$ cat src/rtl/divider_seq_pkg.sv
// Shared types and elaboration helpers for the sequential divider stage.
package divider_seq_pkg;

  typedef enum logic [1:0] {
    IDLE    = 2'd0,
    COMPUTE = 2'd1,
    DONE    = 2'd2
  } state_t;

  localparam int SETTLE_MIN = 1;
  localparam int SETTLE_MAX = 15;

  function automatic bit settle_ok(input int settle);
    return (settle >= SETTLE_MIN) && (settle <= SETTLE_MAX);
  endfunction

  // Counter must hold SETTLE_CYCLES-1; never narrower than one bit.
  function automatic int cnt_width(input int settle);
    int w;
    w = $clog2(settle + 1);
    return (w < 1) ? 1 : w;
  endfunction

endpackage

$ cat src/rtl/divider.sv
// Combinational restoring array divider; outputs ripple through DEVIDENT_LENGTH subtract stages.
module divider #(
  parameter int DEVIDENT_LENGTH = 6,
  parameter int DIVISOR_LENGTH  = 3
) (
  input  logic [DEVIDENT_LENGTH-1:0] Dividend,
  input  logic [DIVISOR_LENGTH-1:0]  Divisor,
  output logic [DEVIDENT_LENGTH-1:0] Quotient,
  output logic [DIVISOR_LENGTH-1:0]  Remainder
);

  logic [DIVISOR_LENGTH:0] part;

  always_comb begin
    part     = '0;
    Quotient = '0;
    for (int i = DEVIDENT_LENGTH - 1; i >= 0; i--) begin
      part = {part[DIVISOR_LENGTH-1:0], Dividend[i]};
      if (part >= {1'b0, Divisor}) begin
        part        = part - {1'b0, Divisor};
        Quotient[i] = 1'b1;
      end
    end
    Remainder = part[DIVISOR_LENGTH-1:0];
  end

endmodule

$ cat src/rtl/divider_seq_stage.sv
// Registers operands onto the array divider, waits SETTLE_CYCLES, then captures the result
// and holds it under valid/ready back-pressure; a new operand may enter on the draining edge.
module divider_seq_stage
  import divider_seq_pkg::*;
#(
  parameter int DEVIDENT_LENGTH = 6,
  parameter int DIVISOR_LENGTH  = 3,
  parameter int SETTLE_CYCLES   = 2
) (
  input  logic                       clk,
  input  logic                       rst,
  input  logic                       in_valid,
  output logic                       in_ready,
  input  logic [DEVIDENT_LENGTH-1:0] in_dividend,
  input  logic [DIVISOR_LENGTH-1:0]  in_divisor,
  output logic                       out_valid,
  input  logic                       out_ready,
  output logic [DEVIDENT_LENGTH-1:0] out_quotient,
  output logic [DIVISOR_LENGTH-1:0]  out_remainder,
  output logic                       out_div_by_zero,
  output logic                       busy
);

  localparam int CW = cnt_width(SETTLE_CYCLES);
  localparam logic [CW-1:0] RELOAD = CW'(SETTLE_CYCLES - 1);

  if (!settle_ok(SETTLE_CYCLES)) begin : g_settle_check
    $error("divider_seq_stage: SETTLE_CYCLES must be within 1..15");
  end

  state_t                     state, next_state;
  logic [CW-1:0]              counter;
  logic [DEVIDENT_LENGTH-1:0] op_dividend;
  logic [DIVISOR_LENGTH-1:0]  op_divisor;
  logic [DEVIDENT_LENGTH-1:0] div_quotient;
  logic [DIVISOR_LENGTH-1:0]  div_remainder;
  logic                       load;
  logic                       capture;

  // The array only ever sees the registered operands, so it is stable for the whole settle window.
  divider #(
    .DEVIDENT_LENGTH (DEVIDENT_LENGTH),
    .DIVISOR_LENGTH  (DIVISOR_LENGTH)
  ) u_divider (
    .Dividend  (op_dividend),
    .Divisor   (op_divisor),
    .Quotient  (div_quotient),
    .Remainder (div_remainder)
  );

  assign in_ready  = (state == IDLE) || ((state == DONE) && out_ready);
  assign out_valid = (state == DONE);
  assign busy      = (state != IDLE);

  always_comb begin
    next_state = state;
    load       = 1'b0;
    capture    = 1'b0;
    case (state)
      IDLE: begin
        if (in_valid) begin
          load       = 1'b1;
          next_state = COMPUTE;
        end
      end
      COMPUTE: begin
        if (counter == '0) begin
          capture    = 1'b1;
          next_state = DONE;
        end
      end
      DONE: begin
        if (out_ready) begin
          if (in_valid) begin
            load       = 1'b1;
            next_state = COMPUTE;
          end else begin
            next_state = IDLE;
          end
        end
      end
      default: next_state = IDLE;
    endcase
  end

  always_ff @(posedge clk) begin
    if (rst) begin
      state           <= IDLE;
      counter         <= '0;
      op_dividend     <= '0;
      op_divisor      <= '0;
      out_quotient    <= '0;
      out_remainder   <= '0;
      out_div_by_zero <= 1'b0;
    end else begin
      state <= next_state;
      if (load) begin
        op_dividend <= in_dividend;
        op_divisor  <= in_divisor;
        counter     <= RELOAD;
      end else if ((state == COMPUTE) && (counter != '0)) begin
        counter <= counter - CW'(1);
      end
      if (capture) begin
        if (op_divisor == '0) begin
          out_quotient    <= '1;
          out_remainder   <= op_dividend[DIVISOR_LENGTH-1:0];
          out_div_by_zero <= 1'b1;
        end else begin
          out_quotient    <= div_quotient;
          out_remainder   <= div_remainder;
          out_div_by_zero <= 1'b0;
        end
      end
    end
  end

endmodule

$ cat config.mk
export PLATFORM = asap7
export DESIGN_NAME = divider_seq_stage
export DESIGN_NICKNAME = d
export VERILOG_FILES = /design/src/rtl/divider_seq_pkg.sv /design/src/rtl/divider.sv /design/src/rtl/divider_seq_stage.sv
export SDC_FILE = /design/constraint.sdc
export NUM_CORES = 1
export LEC_CHECK = 0
export BUFFER_PORTS_ARGS = -buffer_cell BUFx2_ASAP7_75t_R
export CAP_MARGIN = 15
export CORE_MARGIN = 0.75
export CORE_UTILIZATION = 30
export CORNER = TC
export DETAILED_ROUTE_END_ITERATION = 10
export HOLD_SLACK_MARGIN = 12.0
export PLACE_DENSITY = 0.59
export SLEW_MARGIN = 20
export SYNTH_ARGS = -nofsm -noshare
export SYNTH_HDL_FRONTEND = slang
export SYNTH_HIERARCHICAL = 1
export SYNTH_MINIMUM_KEEP_SIZE = 0
export SYNTH_SLANG_ARGS = --single-unit
$ cat constraint.sdc
# times in ps, capacitances in fF
create_clock -name clk -period 1290 [get_ports clk]
set_input_delay 193.5 -clock clk [delete_from_list [all_inputs] [get_ports clk]]
set_output_delay 193.5 -clock clk [all_outputs]
set_load 5 [all_outputs]
# Word level (Yosys, flattened, before mapping)
# Index checks and enable logic that the tools add are counted.
dict set report word_totals {
  reg_bits 23
  latch_bits 0
  ram_bits 0
  romBits 0
  out_inout_bits 13
  mem_count 0
}
dict set report op_classes {
  add_sub_neg 7
  multipliers 0
  n_div 0
  n_lt_le_gt_ge 6
  n_eq_ne 5
  shift 0
  mux 27
  n_bitwise 0
  n_reduce_logical 11
}
# op n
set op_table {}
lappend op_table {{3-bit 2-to-1 mux} 7}
lappend op_table {{4-bit by 3-bit >= comparator with 1-bit output} 5}
lappend op_table {{3-bit subtractor} 5}
lappend op_table {{1-bit 2-to-1 mux} 14}
lappend op_table {{2-bit 2-to-1 mux} 3}
lappend op_table {{6-bit 2-to-1 mux} 1}
lappend op_table {{2-bit case mux with 3 select lines} 1}
lappend op_table {{2-bit nonzero test} 3}
lappend op_table {{2-bit logical NOT} 2}
lappend op_table {{2-bit inequality test, second input constant} 2}
lappend op_table {{1-bit by 3-bit >= comparator with 1-bit output} 1}
lappend op_table {{3-bit logical NOT} 1}
lappend op_table {{3-bit AND reduction} 1}
lappend op_table {{1-bit by 3-bit subtractor with 3-bit output} 1}
lappend op_table {{2-bit by 1-bit equality test with 1-bit output, second input constant} 1}
lappend op_table {{2-bit equality test, second input constant} 1}
lappend op_table {{1-bit logical AND} 2}
lappend op_table {{2-bit by 1-bit inequality test with 1-bit output, second input constant} 1}
lappend op_table {{1-bit case mux with 2 select lines} 1}
lappend op_table {{2-bit OR reduction} 1}
lappend op_table {{2-bit by 1-bit subtractor with 2-bit output, second input constant} 1}
lappend op_table {{1-bit logical OR} 1}

# Longest topological paths before layout
# Gate-level depths: netlist of the first run.
dict set report depth {
  word_depth 13
  ltp_mapped 30
  ltp_nobuf 28
}

# Modules after synthesis
# The synthesis of the first run kept the hierarchy.
# module instances cells_per_inst area_each_um2 seq_area_each_um2
set by_module_without_submodules {}
lappend by_module_without_submodules {divider_seq_stage 1 112 14.930 6.707}
lappend by_module_without_submodules {divider 1 115 12.524 0.000}

# Worst setup path before layout of the first run
# OpenSTA, ideal clock, no wires.
dict set report synth_timing {
  kind {register to register}
  startpoint {register op_divisor[2]}
  endpoint {register out_remainder[2]}
  setup_time_ps 20.4
  arrival_time_ps 842.5
  t_required_ps 1269.6
  slack_ps 427.1
  path_stages_with_launch 31
  path_buffers 2
  path_cell_list {DFFHQNx1 > INVx1 > BUFx3 > INVx3 > NAND2x1 > OA21x2 > INVx1 > FAx1 > OAI21x1 > AO21x1 > XNOR2x1 > FAx1 > INVx1 > AND2x2 > OA31x2 > AO211x2 > AO31x2 > AND2x2 > FAx1 > INVx1 > OAI22x1 > OA21x2 > OR2x2 > FAx1 > BUFx2 > XOR2x2 > OA21x2 > AO21x1 > NAND2x1 > OA211x2 > AOI211x1}
}
dict set report synth_between {
  elab_chain_cells 13
  word_cells_on_any_way 20
  cone_classes {add/sub (6); order compare (6); mux (7); reduce/logical (1)}
}
# item line
set synth_rtl {}
lappend synth_rtl {{start: declaration} divider_seq_stage.sv:34} ;# logic [DIVISOR_LENGTH-1:0] op_divisor;
lappend synth_rtl {{start signal: assignment} divider_seq_stage.sv:99} ;# op_divisor <= in_divisor;
lappend synth_rtl {{1-bit by 3-bit subtractor with 3-bit output or 1-bit by 3-bit >= comparator with 1-bit output (tied branches)} {divider.sv:20, divider.sv:19}}
lappend synth_rtl {{3-bit 2-to-1 mux} divider.sv:19} ;# if (part >= {1'b0, Divisor}) begin
lappend synth_rtl {{4-bit by 3-bit >= comparator with 1-bit output or 3-bit subtractor (tied branches)} {divider.sv:19, divider.sv:20}}
lappend synth_rtl {{3-bit 2-to-1 mux} divider.sv:19}
lappend synth_rtl {{4-bit by 3-bit >= comparator with 1-bit output or 3-bit subtractor (tied branches)} {divider.sv:19, divider.sv:20}}
lappend synth_rtl {{3-bit 2-to-1 mux} divider.sv:19}
lappend synth_rtl {{4-bit by 3-bit >= comparator with 1-bit output or 3-bit subtractor (tied branches)} {divider.sv:19, divider.sv:20}}
lappend synth_rtl {{3-bit 2-to-1 mux} divider.sv:19}
lappend synth_rtl {{4-bit by 3-bit >= comparator with 1-bit output or 3-bit subtractor (tied branches)} {divider.sv:19, divider.sv:20}}
lappend synth_rtl {{3-bit 2-to-1 mux} divider.sv:19}
lappend synth_rtl {{4-bit by 3-bit >= comparator with 1-bit output or 3-bit subtractor (tied branches)} {divider.sv:19, divider.sv:20}}
lappend synth_rtl {{3-bit 2-to-1 mux *} divider.sv:19}
lappend synth_rtl {{via div_remainder[2]} divider_seq_stage.sv:36} ;# logic [DIVISOR_LENGTH-1:0] div_remainder;
lappend synth_rtl {{3-bit 2-to-1 mux *} divider_seq_stage.sv:105} ;# if (op_divisor == '0) begin
lappend synth_rtl {{end signal: assignment} divider_seq_stage.sv:107} ;# out_remainder <= op_dividend[DIVISOR_LENGTH-1:0];
lappend synth_rtl {{end signal: assignment} divider_seq_stage.sv:111} ;# out_remainder <= div_remainder;
lappend synth_rtl {{end: declaration} divider_seq_stage.sv:19} ;# output logic [DIVISOR_LENGTH-1:0] out_remainder,
# Mark *: on every way through the listed nets, which the timed path passes. The rest lies on a longest branch.
# A chain may end at the register's enable or synchronous reset.

# Worst setup path after layout of the first run
dict set report layout_timing {
  startpoint {register op_divisor[2]}
  endpoint {register out_remainder[1]}
}
# Same word-level chain as after synthesis.

==> results of run 1 <==
state kept, by name, summed over array words and instances, names as in the netlist:
register,count
op_dividend,6
out_remainder,3
state,2
out_div_by_zero,1
op_divisor,3
out_quotient,6
counter,2
synth_stat cells (all sizes together), types with 2 or more instances:
cell type	count	share of area, %
OR5	2	0.85
AO211	3	2.5
NOR2	7	2.2
XOR2	2	1.2
FA	4	3.0
OR3	10	3.2
OR2	2	0.64
OA211	21	8.9
OAI21	3	1.3
OA21	5	1.9
AOI211	8	5.1
BUF	11	3.7
AO31	2	1.7
AND3	4	1.3
AND4	4	1.5
AOI221	6	4.5
OA31	2	1.6
OR4	3	1.1
INV	47	7.9
AO21	17	5.5
AND2	13	4.4
DFFHQN	23	24
XNOR2	2	1.2
AOI21	6	2.5
NAND2	12	3.8
per-layer routing:
metal	up-vias	wire length, microns	global-route usage (%)
M7	-	0	0
M6	0	0	0
M5	0	10	1.16
M4	15	26	1.45
M3	78	250	10.0
M2	1116	213	12.5
M1	821	-	-
critical path: cells and delay by family, from the launching register on:
kind / cells / cell delay (ps)
fa+ha+maj: 4 / 201
compound gates: 10 / 275
simple gates: 8 / 236
flops: 1 / 64
buf+inv: 5 / 194
xor+xnor: 1 / 32
where the power goes:
part | leakage, nW | switching (mW) | internal, mW
Clock | 0.273 | 0.00649 | 0.00318
Combinational | 17.3 | 0.0250 | 0.0195
Sequential | 5.17 | 0.00126 | 0.0234
Total | 22.7 | 0.0328 | 0.0460
stage by stage:
step | cell area (sq um) | utilization (%) | hold slack (ps) | setup WS (ps) | total power [mW]
global route | 30.6 | 33.9 | 59.8 | 228 | 0.0822
global placement | 30.3 | 33.5 | 58.3 | 298 | 0.0701
floorplan | 27.5 | - | 56.4 | 427 | 0.0657
detailed placement | 30.3 | 33.5 | 58.3 | 289 | 0.0701
finish | 30.6 | 33.9 | 57.0 | 277 | 0.0788
CTS | 30.6 | 33.9 | 58.0 | 280 | 0.0790
final timing paths:
check / end / startpoint / slack, ps
setup / recovery: out_remainder[1] / op_divisor[2] / 277
hold / removal: out_remainder[1] / out_remainder[1] / 57
setup reg to reg: out_remainder[1] / op_divisor[2] / 277
hold reg to reg: out_remainder[1] / out_remainder[1] / 57
cell usage in the layout (no fill, tap or decap), drive strengths merged, types with 6 or more instances in the layout:
| master | instances |
|---|---|
| AOI21 | 6 |
| BUF | 29 |
| AO21 | 17 |
| AND2 | 13 |
| DFFHQN | 23 |
| INV | 47 |
| AOI211 | 8 |
| NAND2 | 12 |
| NOR2 | 7 |
| OR3 | 10 |
| AOI221 | 6 |
| OA211 | 21 |
cell families after synthesis:
family                   after synthesis
AO/OA/AOI/OAI                         77
AND/OR/NAND/NOR                       60
buffers and inverters                 58
flip-flops                            23
adder cells (fa/ha/maj)                5
XOR/XNOR                               4
final cells by class:
class | instances | area [sq um]
inverter | 47 | 2.16
clock buffer | 4 | 0.292
tap | 70 | 2.04
fill | 463 | 59.7
timing repair buffer | 25 | 1.82
sequential | 23 | 6.71
multi-input combinational | 146 | 17.6
==> flow_summary.json, run 1 <==
{
  "cp_slowest_stage_delay_ps": 76,
  "leakagePower_nw": 22.7,
  "arrival_ps": 1058,
  "vdd_drop_max_uv": 605,
  "fin_crit_sh_pct": 78.5,
  "synth_compound_area_share_pct": 37.5,
  "worst_pin_slew_ps": 154,
  "status": "finished clean",
  "fin_crit_ps": 1013,
  "slowest_stage": "INVx1",
  "io_buffers": 25,
  "fin_nets": 263,
  "wl_microns": 500,
  "grt_pass1_wl_microns": 866,
  "finalSetupTns_ps": 0,
  "cts_buffers": 3,
  "synth_warnings": 33,
  "synth_cell_types": 43,
  "dp_hpwl_microns": 391,
  "endpoint_kind": "register",
  "synth_comb_area_leader": "compound AO/OA/AOI/OAI gates",
  "cts_buffer_depth": 2,
  "min_delay_path_depth": 1,
  "synth_seq_cells": 23,
  "fp.dieArea_sq_um": 122,
  "synthCells": 227,
  "viasPerCell": 6.44,
  "pwr_density_cell_nw_per_um2": 2580,
  "vias": 2030,
  "cts-root-buf": "BUFx2",
  "insertion_delay_ps": 49,
  "antenna_left": 0,
  "areaGrowthSynthToFinish_pct": 11.4,
  "drive_above_1_share_pct": 37.1,
  "ys_seq_area_share_pct": 24.4,
  "die_x_microns": 11.1,
  "gp_congestion": 0.549,
  "hold_viol": 0,
  "synthAdderAreaFrac_pct": 3.45,
  "ys.flop_type": "DFFHQNx1",
  "slew_violations": 0,
  "setup_viol_count_final": 0,
  "drc": 0,
  "drt-initial-drc-count": 33,
  "critPathLaunchType": "register",
  "num_rows": 35,
  "worstHoldPathType": "register to register",
  "cts_tree": "done",
  "synthesis.area_sq_um": 27.5,
  "start_util_pct": 30.4,
  "diodes": 0,
  "finalClockSkew_ps": 3.69,
  "grt_start_max_net_pins": 20,
  "grt_use_total_pct": 5.18,
  "cts.reportedPaths.clkPinSlew_ps": 40,
  "io_pins": 26,
  "slew_headroom_pct": 51.9,
  "required_ps": 1335,
  "post_cts_resized": 0,
  "rsz0062_at_grt": "no",
  "dp.cells": 311,
  "crit_type": "register to register",
  "syn-num-nets": 244,
  "syn_avg_cell_area_sq_um": 0.121,
  "dr.pass1.iters": 2,
  "synth-simple-area-share_pct": 20.7,
  "overflow": 0,
  "fp.coreArea_sq_um": 90.3,
  "synth-xor-area-share_pct": 2.39,
  "cap_violations": 0,
  "holdBufCountCts": 0,
  "htreeDepth": 1,
  "r2r_cells": 28,
  "clock_sinks": 23,
  "crit_path_max_fanout": 19,
  "async_flop_share_pct": 0,
  "fin_cells": 315,
  "cts_setup_buffers": 0,
  "grt_pass1_vias": 1878,
  "wl_per_cell_microns": 1.59,
  "max_freq_ghz": 0.987,
  "die_h_microns": 11.1
}
Note: power is estimated with default switching activity, not from simulation.
==> inputs of run 2 (changes only) <==
Clock period 1290 ps to 1059 ps, I/O delays scaled along.
==> run 2 against run 1 <==
Effect of this change:
- global-route usage about the same
- register-to-register slack got worse by 150 ps
- clock power grew 120%
- die area unchanged
- non-clock buffer count rose by 2
- combinational power increased by 22%
- sequential cell count unchanged
==> flow_summary.json, run 2 (synthesis results as in run 1) <==
{
  "rsz0062_at_grt": "no",
  "holdBufCountCts": 0,
  "fp.dieArea_sq_um": 122,
  "cts.reportedPaths.clkPinSlew_ps": 44,
  "slew_headroom_pct": 53.9,
  "required_ps": 1094,
  "dp_hpwl_microns": 402,
  "antenna_left": 0,
  "insertion_delay_ps": 51,
  "endpoint_kind": "register",
  "final_common_cell": "INVx1",
  "hold_viol": 0,
  "io_buffers": 25,
  "fin_crit_ps": 931,
  "reg2reg_slack_ps": 128,
  "die_h_microns": 11.1,
  "pwr-share-comb_pct": 51.6,
  "gp_congestion": 0.558,
  "setup_viol_count_final": 0,
  "grt_start_max_net_pins": 19,
  "num_rows": 35,
  "worst_hold_slack_ps": 56.9,
  "r2r_cells": 27,
  "diodes": 0,
  "fin_ws_ps": 128,
  "crit_type": "register to register",
  "vias": 2000,
  "die_x_microns": 11.1,
  "status": "finished clean",
  "preCtsSetupSlack_ps": 136,
  "drc": 0,
  "io_pins": 26,
  "grt_use_total_pct": 5.19,
  "worst_pin_slew_ps": 147,
  "overflow": 0,
  "leakagePower_nw": 23.7,
  "grt_pass1_wl_microns": 858,
  "post_cts_resized": 0,
  "hold_end": "out_remainder[2]",
  "start_util_pct": 30.4,
  "p_sw_share_pct": 38.7,
  "areaGrowthSynthToFinish_pct": 13.4,
  "cts_buffer_depth": 2,
  "critPathLaunchType": "register",
  "cts_tree": "done",
  "final_cell_mix": "41 x INVx1, 28 x BUFx2, 23 x DFFHQNx1",
  "grt_pass1_vias": 1929,
  "crit_buf_inv": 4,
  "cts_setup_buffers": 0,
  "crit_path_max_fanout": 9,
  "crit_family": "compound AO/OA/AOI/OAI gates",
  "wl_microns": 508,
  "max_freq_ghz": 1.07,
  "sequentialPowerShare_pct": 28.5,
  "htreeDepth": 1,
  "drt-initial-drc-count": 43,
  "vdd_drop_max_uv": 736,
  "min_delay_path_depth": 1,
  "slowest_stage": "FAx1",
  "pwr_density_cell_nw_per_um2": 3390,
  "finalClockSkew_ps": 5.00,
  "wl_per_cell_microns": 1.60,
  "cp_slowest_stage_delay_ps": 75,
  "reg2reg_to": "out_remainder[2]",
  "fp.coreArea_sq_um": 90.3,
  "dr.pass1.iters": 4,
  "drive_above_1_share_pct": 37.7,
  "slew_violations": 0,
  "finalSetupTns_ps": 0,
  "worstHoldPathType": "register to register",
  "hp-start": "out_remainder[2]",
  "power.switching_mw": 0.0408,
  "fin_crit_sh_pct": 87.9,
  "fin_nets": 265,
  "clock_sinks": 23,
  "cap_violations": 0,
  "cts_buffers": 3,
  "viasPerCell": 6.31,
  "reg_top3": "op_dividend: 6 flops, out_quotient: 6 flops",
  "clockPowerShare_pct": 19.9,
  "cts-root-buf": "BUFx2",
  "arrival_ps": 967,
  "r2r-start": "op_divisor[1]",
  "p_int_mw": 0.0646
}
run 2: cell count changes in the layout (fill, tap and decap cells not counted):
| cell | delta |
|---|---|
| BUFx2 | -1 |
| BUFx24 | +1 |
| BUFx3 | +2 |
run 2: routing by layer:
layer	routed length (microns)	GRT usage (%)	part of all wire [%]
M2	219	12.2	43
M3	253	10.4	50
M4	26	1.38	5.1
M5	10	1.09	2.0
M6	0	0	0
M7	0	0	0
run 2: worst register-to-register path, delay by kind of cell (launching register included):
family	cells	stage delay, ps
buf+inv	4	125
fa+ha+maj	4	202
simple gates	6	149
xor+xnor	2	78
compound gates	11	297
flops	1	65
run 2: area by class of cell:
class                           count  area [sq um]
Tap cell                           70          2.04
Multi-Input combinational cell    146          17.6
Timing Repair Buffer               27          2.00
Sequential cell                    23          6.71
Fill cell                         447          59.2
Clock buffer                        4         0.656
Inverter                           47          2.16
run 2: worst max path at each step:
stage / from / end / slack [ps] / cells after the start
5_1_grt: op_divisor[1] / out_remainder[2] / 89 / 27
3_3_place_gp: op_divisor[1] / out_remainder[1] / 151 / 27
6_report: op_divisor[1] / out_remainder[2] / 128 / 27
2_1_floorplan: op_divisor[2] / out_remainder[2] / 196 / 30
4_1_cts: op_divisor[1] / out_remainder[2] / 128 / 27
3_5_place_dp: op_divisor[1] / out_remainder[1] / 136 / 27
run 2: power by group through the flow:
stage | registers [mW] | logic (mW) | clock network, mW
2_1_floorplan | 0.0310 | 0.0491 | 0
3_3_place_gp | 0.0312 | 0.0545 | 0
3_5_place_dp | 0.0312 | 0.0545 | 0
4_1_cts | 0.0300 | 0.0547 | 0.0213
5_1_grt | 0.0302 | 0.0574 | 0.0221
6_report | 0.0300 | 0.0544 | 0.0210
run 2: metrics by stage:
step                      power [mW]  util (%)  cells  cell area [sq um]
final                          0.105      34.5    317               31.1
after global routing           0.110      34.5    317               31.1
after CTS                      0.106      34.5    317               31.1
after global placement        0.0857      33.7    313               30.5
after floorplan               0.0801         -    227               27.5
after detailed placement      0.0857      33.7    313               30.5
==> inputs of run 3 (changes only) <==
Settings changed: CORE_MARGIN 0.75 to not set, CTS_BUF_LIST set to BUFx4_ASAP7_75t_R BUFx8_ASAP7_75t_R.
==> run 3 against run 2 <==
Effect of this change:
- utilization is 0.096 points lower
- worst hold slack better by 0.70 ps
- largest cell class unchanged
- count of clock-buffer cells in the layout is 1 lower
==> flow_summary.json, run 3 (synthesis results as in run 1) <==
{
  "dp.cells": 313,
  "min_delay_path_depth": 1,
  "pwr_density_cell_nw_per_um2": 3200,
  "io_buffers": 25,
  "die_h_microns": 11.6,
  "wl_per_cell_microns": 1.62,
  "cts_tree": "done",
  "required_ps": 1099,
  "worst_hold_slack_ps": 57.6,
  "cts_buffers": 3,
  "vdd_drop_max_uv": 680,
  "wl_m2_microns": 220,
  "antenna_left": 0,
  "fin_area_sq_um": 30.9,
  "fin_crit_ps": 924,
  "critPathLaunchType": "register",
  "arrival_ps": 964,
  "drt-initial-drc-count": 51,
  "placed_area_sq_um": 30.5,
  "cap_violations": 0,
  "final_cell_mix": "41 x INVx1, 25 x BUFx2, 23 x DFFHQNx1",
  "worst_pin_slew_ps": 148,
  "slew_violations": 0,
  "hold_viol": 0,
  "fin_crit_sh_pct": 87.3,
  "gp_congestion": 0.554,
  "drc": 0,
  "grt_start_max_net_pins": 19,
  "status": "finished clean",
  "fp.coreArea_sq_um": 89.8,
  "drive_above_1_share_pct": 37.7,
  "grt_pass1_wl_microns": 849,
  "endpoint_kind": "register",
  "finalSetupTns_ps": 0,
  "reg2reg_to": "out_remainder[2]",
  "insertion_delay_ps": 54,
  "fin_util_pct": 34.4,
  "grt_use_total_pct": 4.67,
  "fin_ws_ps": 135,
  "viasPerCell": 6.40,
  "die_x_microns": 11.6,
  "grt_pass1_vias": 1891,
  "fin_cells": 317,
  "dr_wl_m4_microns": 36,
  "setup_viol_count_final": 0,
  "reg2reg_slack_ps": 135,
  "start_util_pct": 30.6,
  "top_layer": "M5",
  "finalClockSkew_ps": 3.03,
  "post_cts_resized": 0,
  "overflow": 0,
  "cts-root-buf": "BUFx4",
  "wl_microns": 514,
  "preCtsSetupSlack_ps": 140,
  "leakagePower_nw": 23.2,
  "htreeDepth": 1,
  "reg_top3": "op_dividend: 6 flops, out_quotient: 6 flops",
  "vias": 2030,
  "slew_headroom_pct": 53.8,
  "cts.reportedPaths.clkPinSlew_ps": 27,
  "crit_path_max_fanout": 9,
  "max_freq_ghz": 1.08,
  "rsz0062_at_grt": "no",
  "cts_buffer_depth": 2,
  "io_pins": 26,
  "crit_type": "register to register",
  "cts_setup_buffers": 0,
  "diodes": 0,
  "final_common_cell": "INVx1",
  "hold_end": "out_remainder[1]",
  "r2r_cells": 27,
  "dp_hpwl_microns": 405,
  "fin_nets": 265,
  "fp.dieArea_sq_um": 134,
  "num_rows": 35,
  "areaGrowthSynthToFinish_pct": 12.4,
  "dr.pass1.iters": 3,
  "wl_m3_microns": 244,
  "hp-start": "out_remainder[1]",
  "power_mw": 0.0989,
  "worstHoldPathType": "register to register",
  "clock_sinks": 23,
  "holdBufCountCts": 0,
  "r2r-start": "op_divisor[1]"
}
## run 3: cell types whose count changed in the layout (fill, tap and decap cells not counted), sizes merged
| cell | change |
|---|---|
| BUF | -1 |
| INV | +1 |
## run 3: how the worst max path moves through the flow
stage	startpoint	end	slack, ps	cells past startpoint
4_1_cts	op_divisor[1]	out_remainder[1]	135	27
5_1_grt	op_divisor[1]	out_remainder[1]	99	27
3_3_place_gp	op_divisor[1]	out_remainder[1]	144	27
6_report	op_divisor[1]	out_remainder[2]	135	27
2_1_floorplan	op_divisor[2]	out_remainder[2]	196	30
3_5_place_dp	op_divisor[1]	out_remainder[2]	140	27
## run 3: layout make-up
type                       instances  area (sq um)
timing repair buffer              27          2.00
tap                               70          2.04
sequential                        23          6.71
multi-input combinational        146          17.6
inverter                          47          2.16
fill                             472          58.9
clock buffer                       3         0.306
clock inverter                     1        0.0875
## run 3: where the power goes
group / internal, mW / switching (mW)
clock network: 0.00564 / 0.00874
registers: 0.0285 / 0.00157
logic: 0.0239 / 0.0305
total: 0.0581 / 0.0408
## run 3: critical path, cell delays in order (launching register included)
cell,delay [ps]
DFFHQNx1,60
INVx1,46
AND2x2,38
OA21x2,29
INVx1,18
FAx1,44
OAI21x1,30
AO21x1,32
XNOR2x1,32
FAx1,37
INVx1,21
AND2x2,25
OA31x2,29
AO211x2,31
AO31x2,23
AND2x2,23
FAx1,44
INVx1,40
OAI22x1,25
NOR3x1,23
OR2x2,29
FAx1,75
XOR2x2,45
OA21x2,22
AO21x1,20
NAND2x1,9
OA211x2,40
AOI211x1,15
## run 3: metal layers
metal	up-vias	track usage, %
M1	824	-
M2	1110	10.8
M3	82	8.96
M4	14	1.75
M5	0	1.23
M6	0	0
M7	-	0
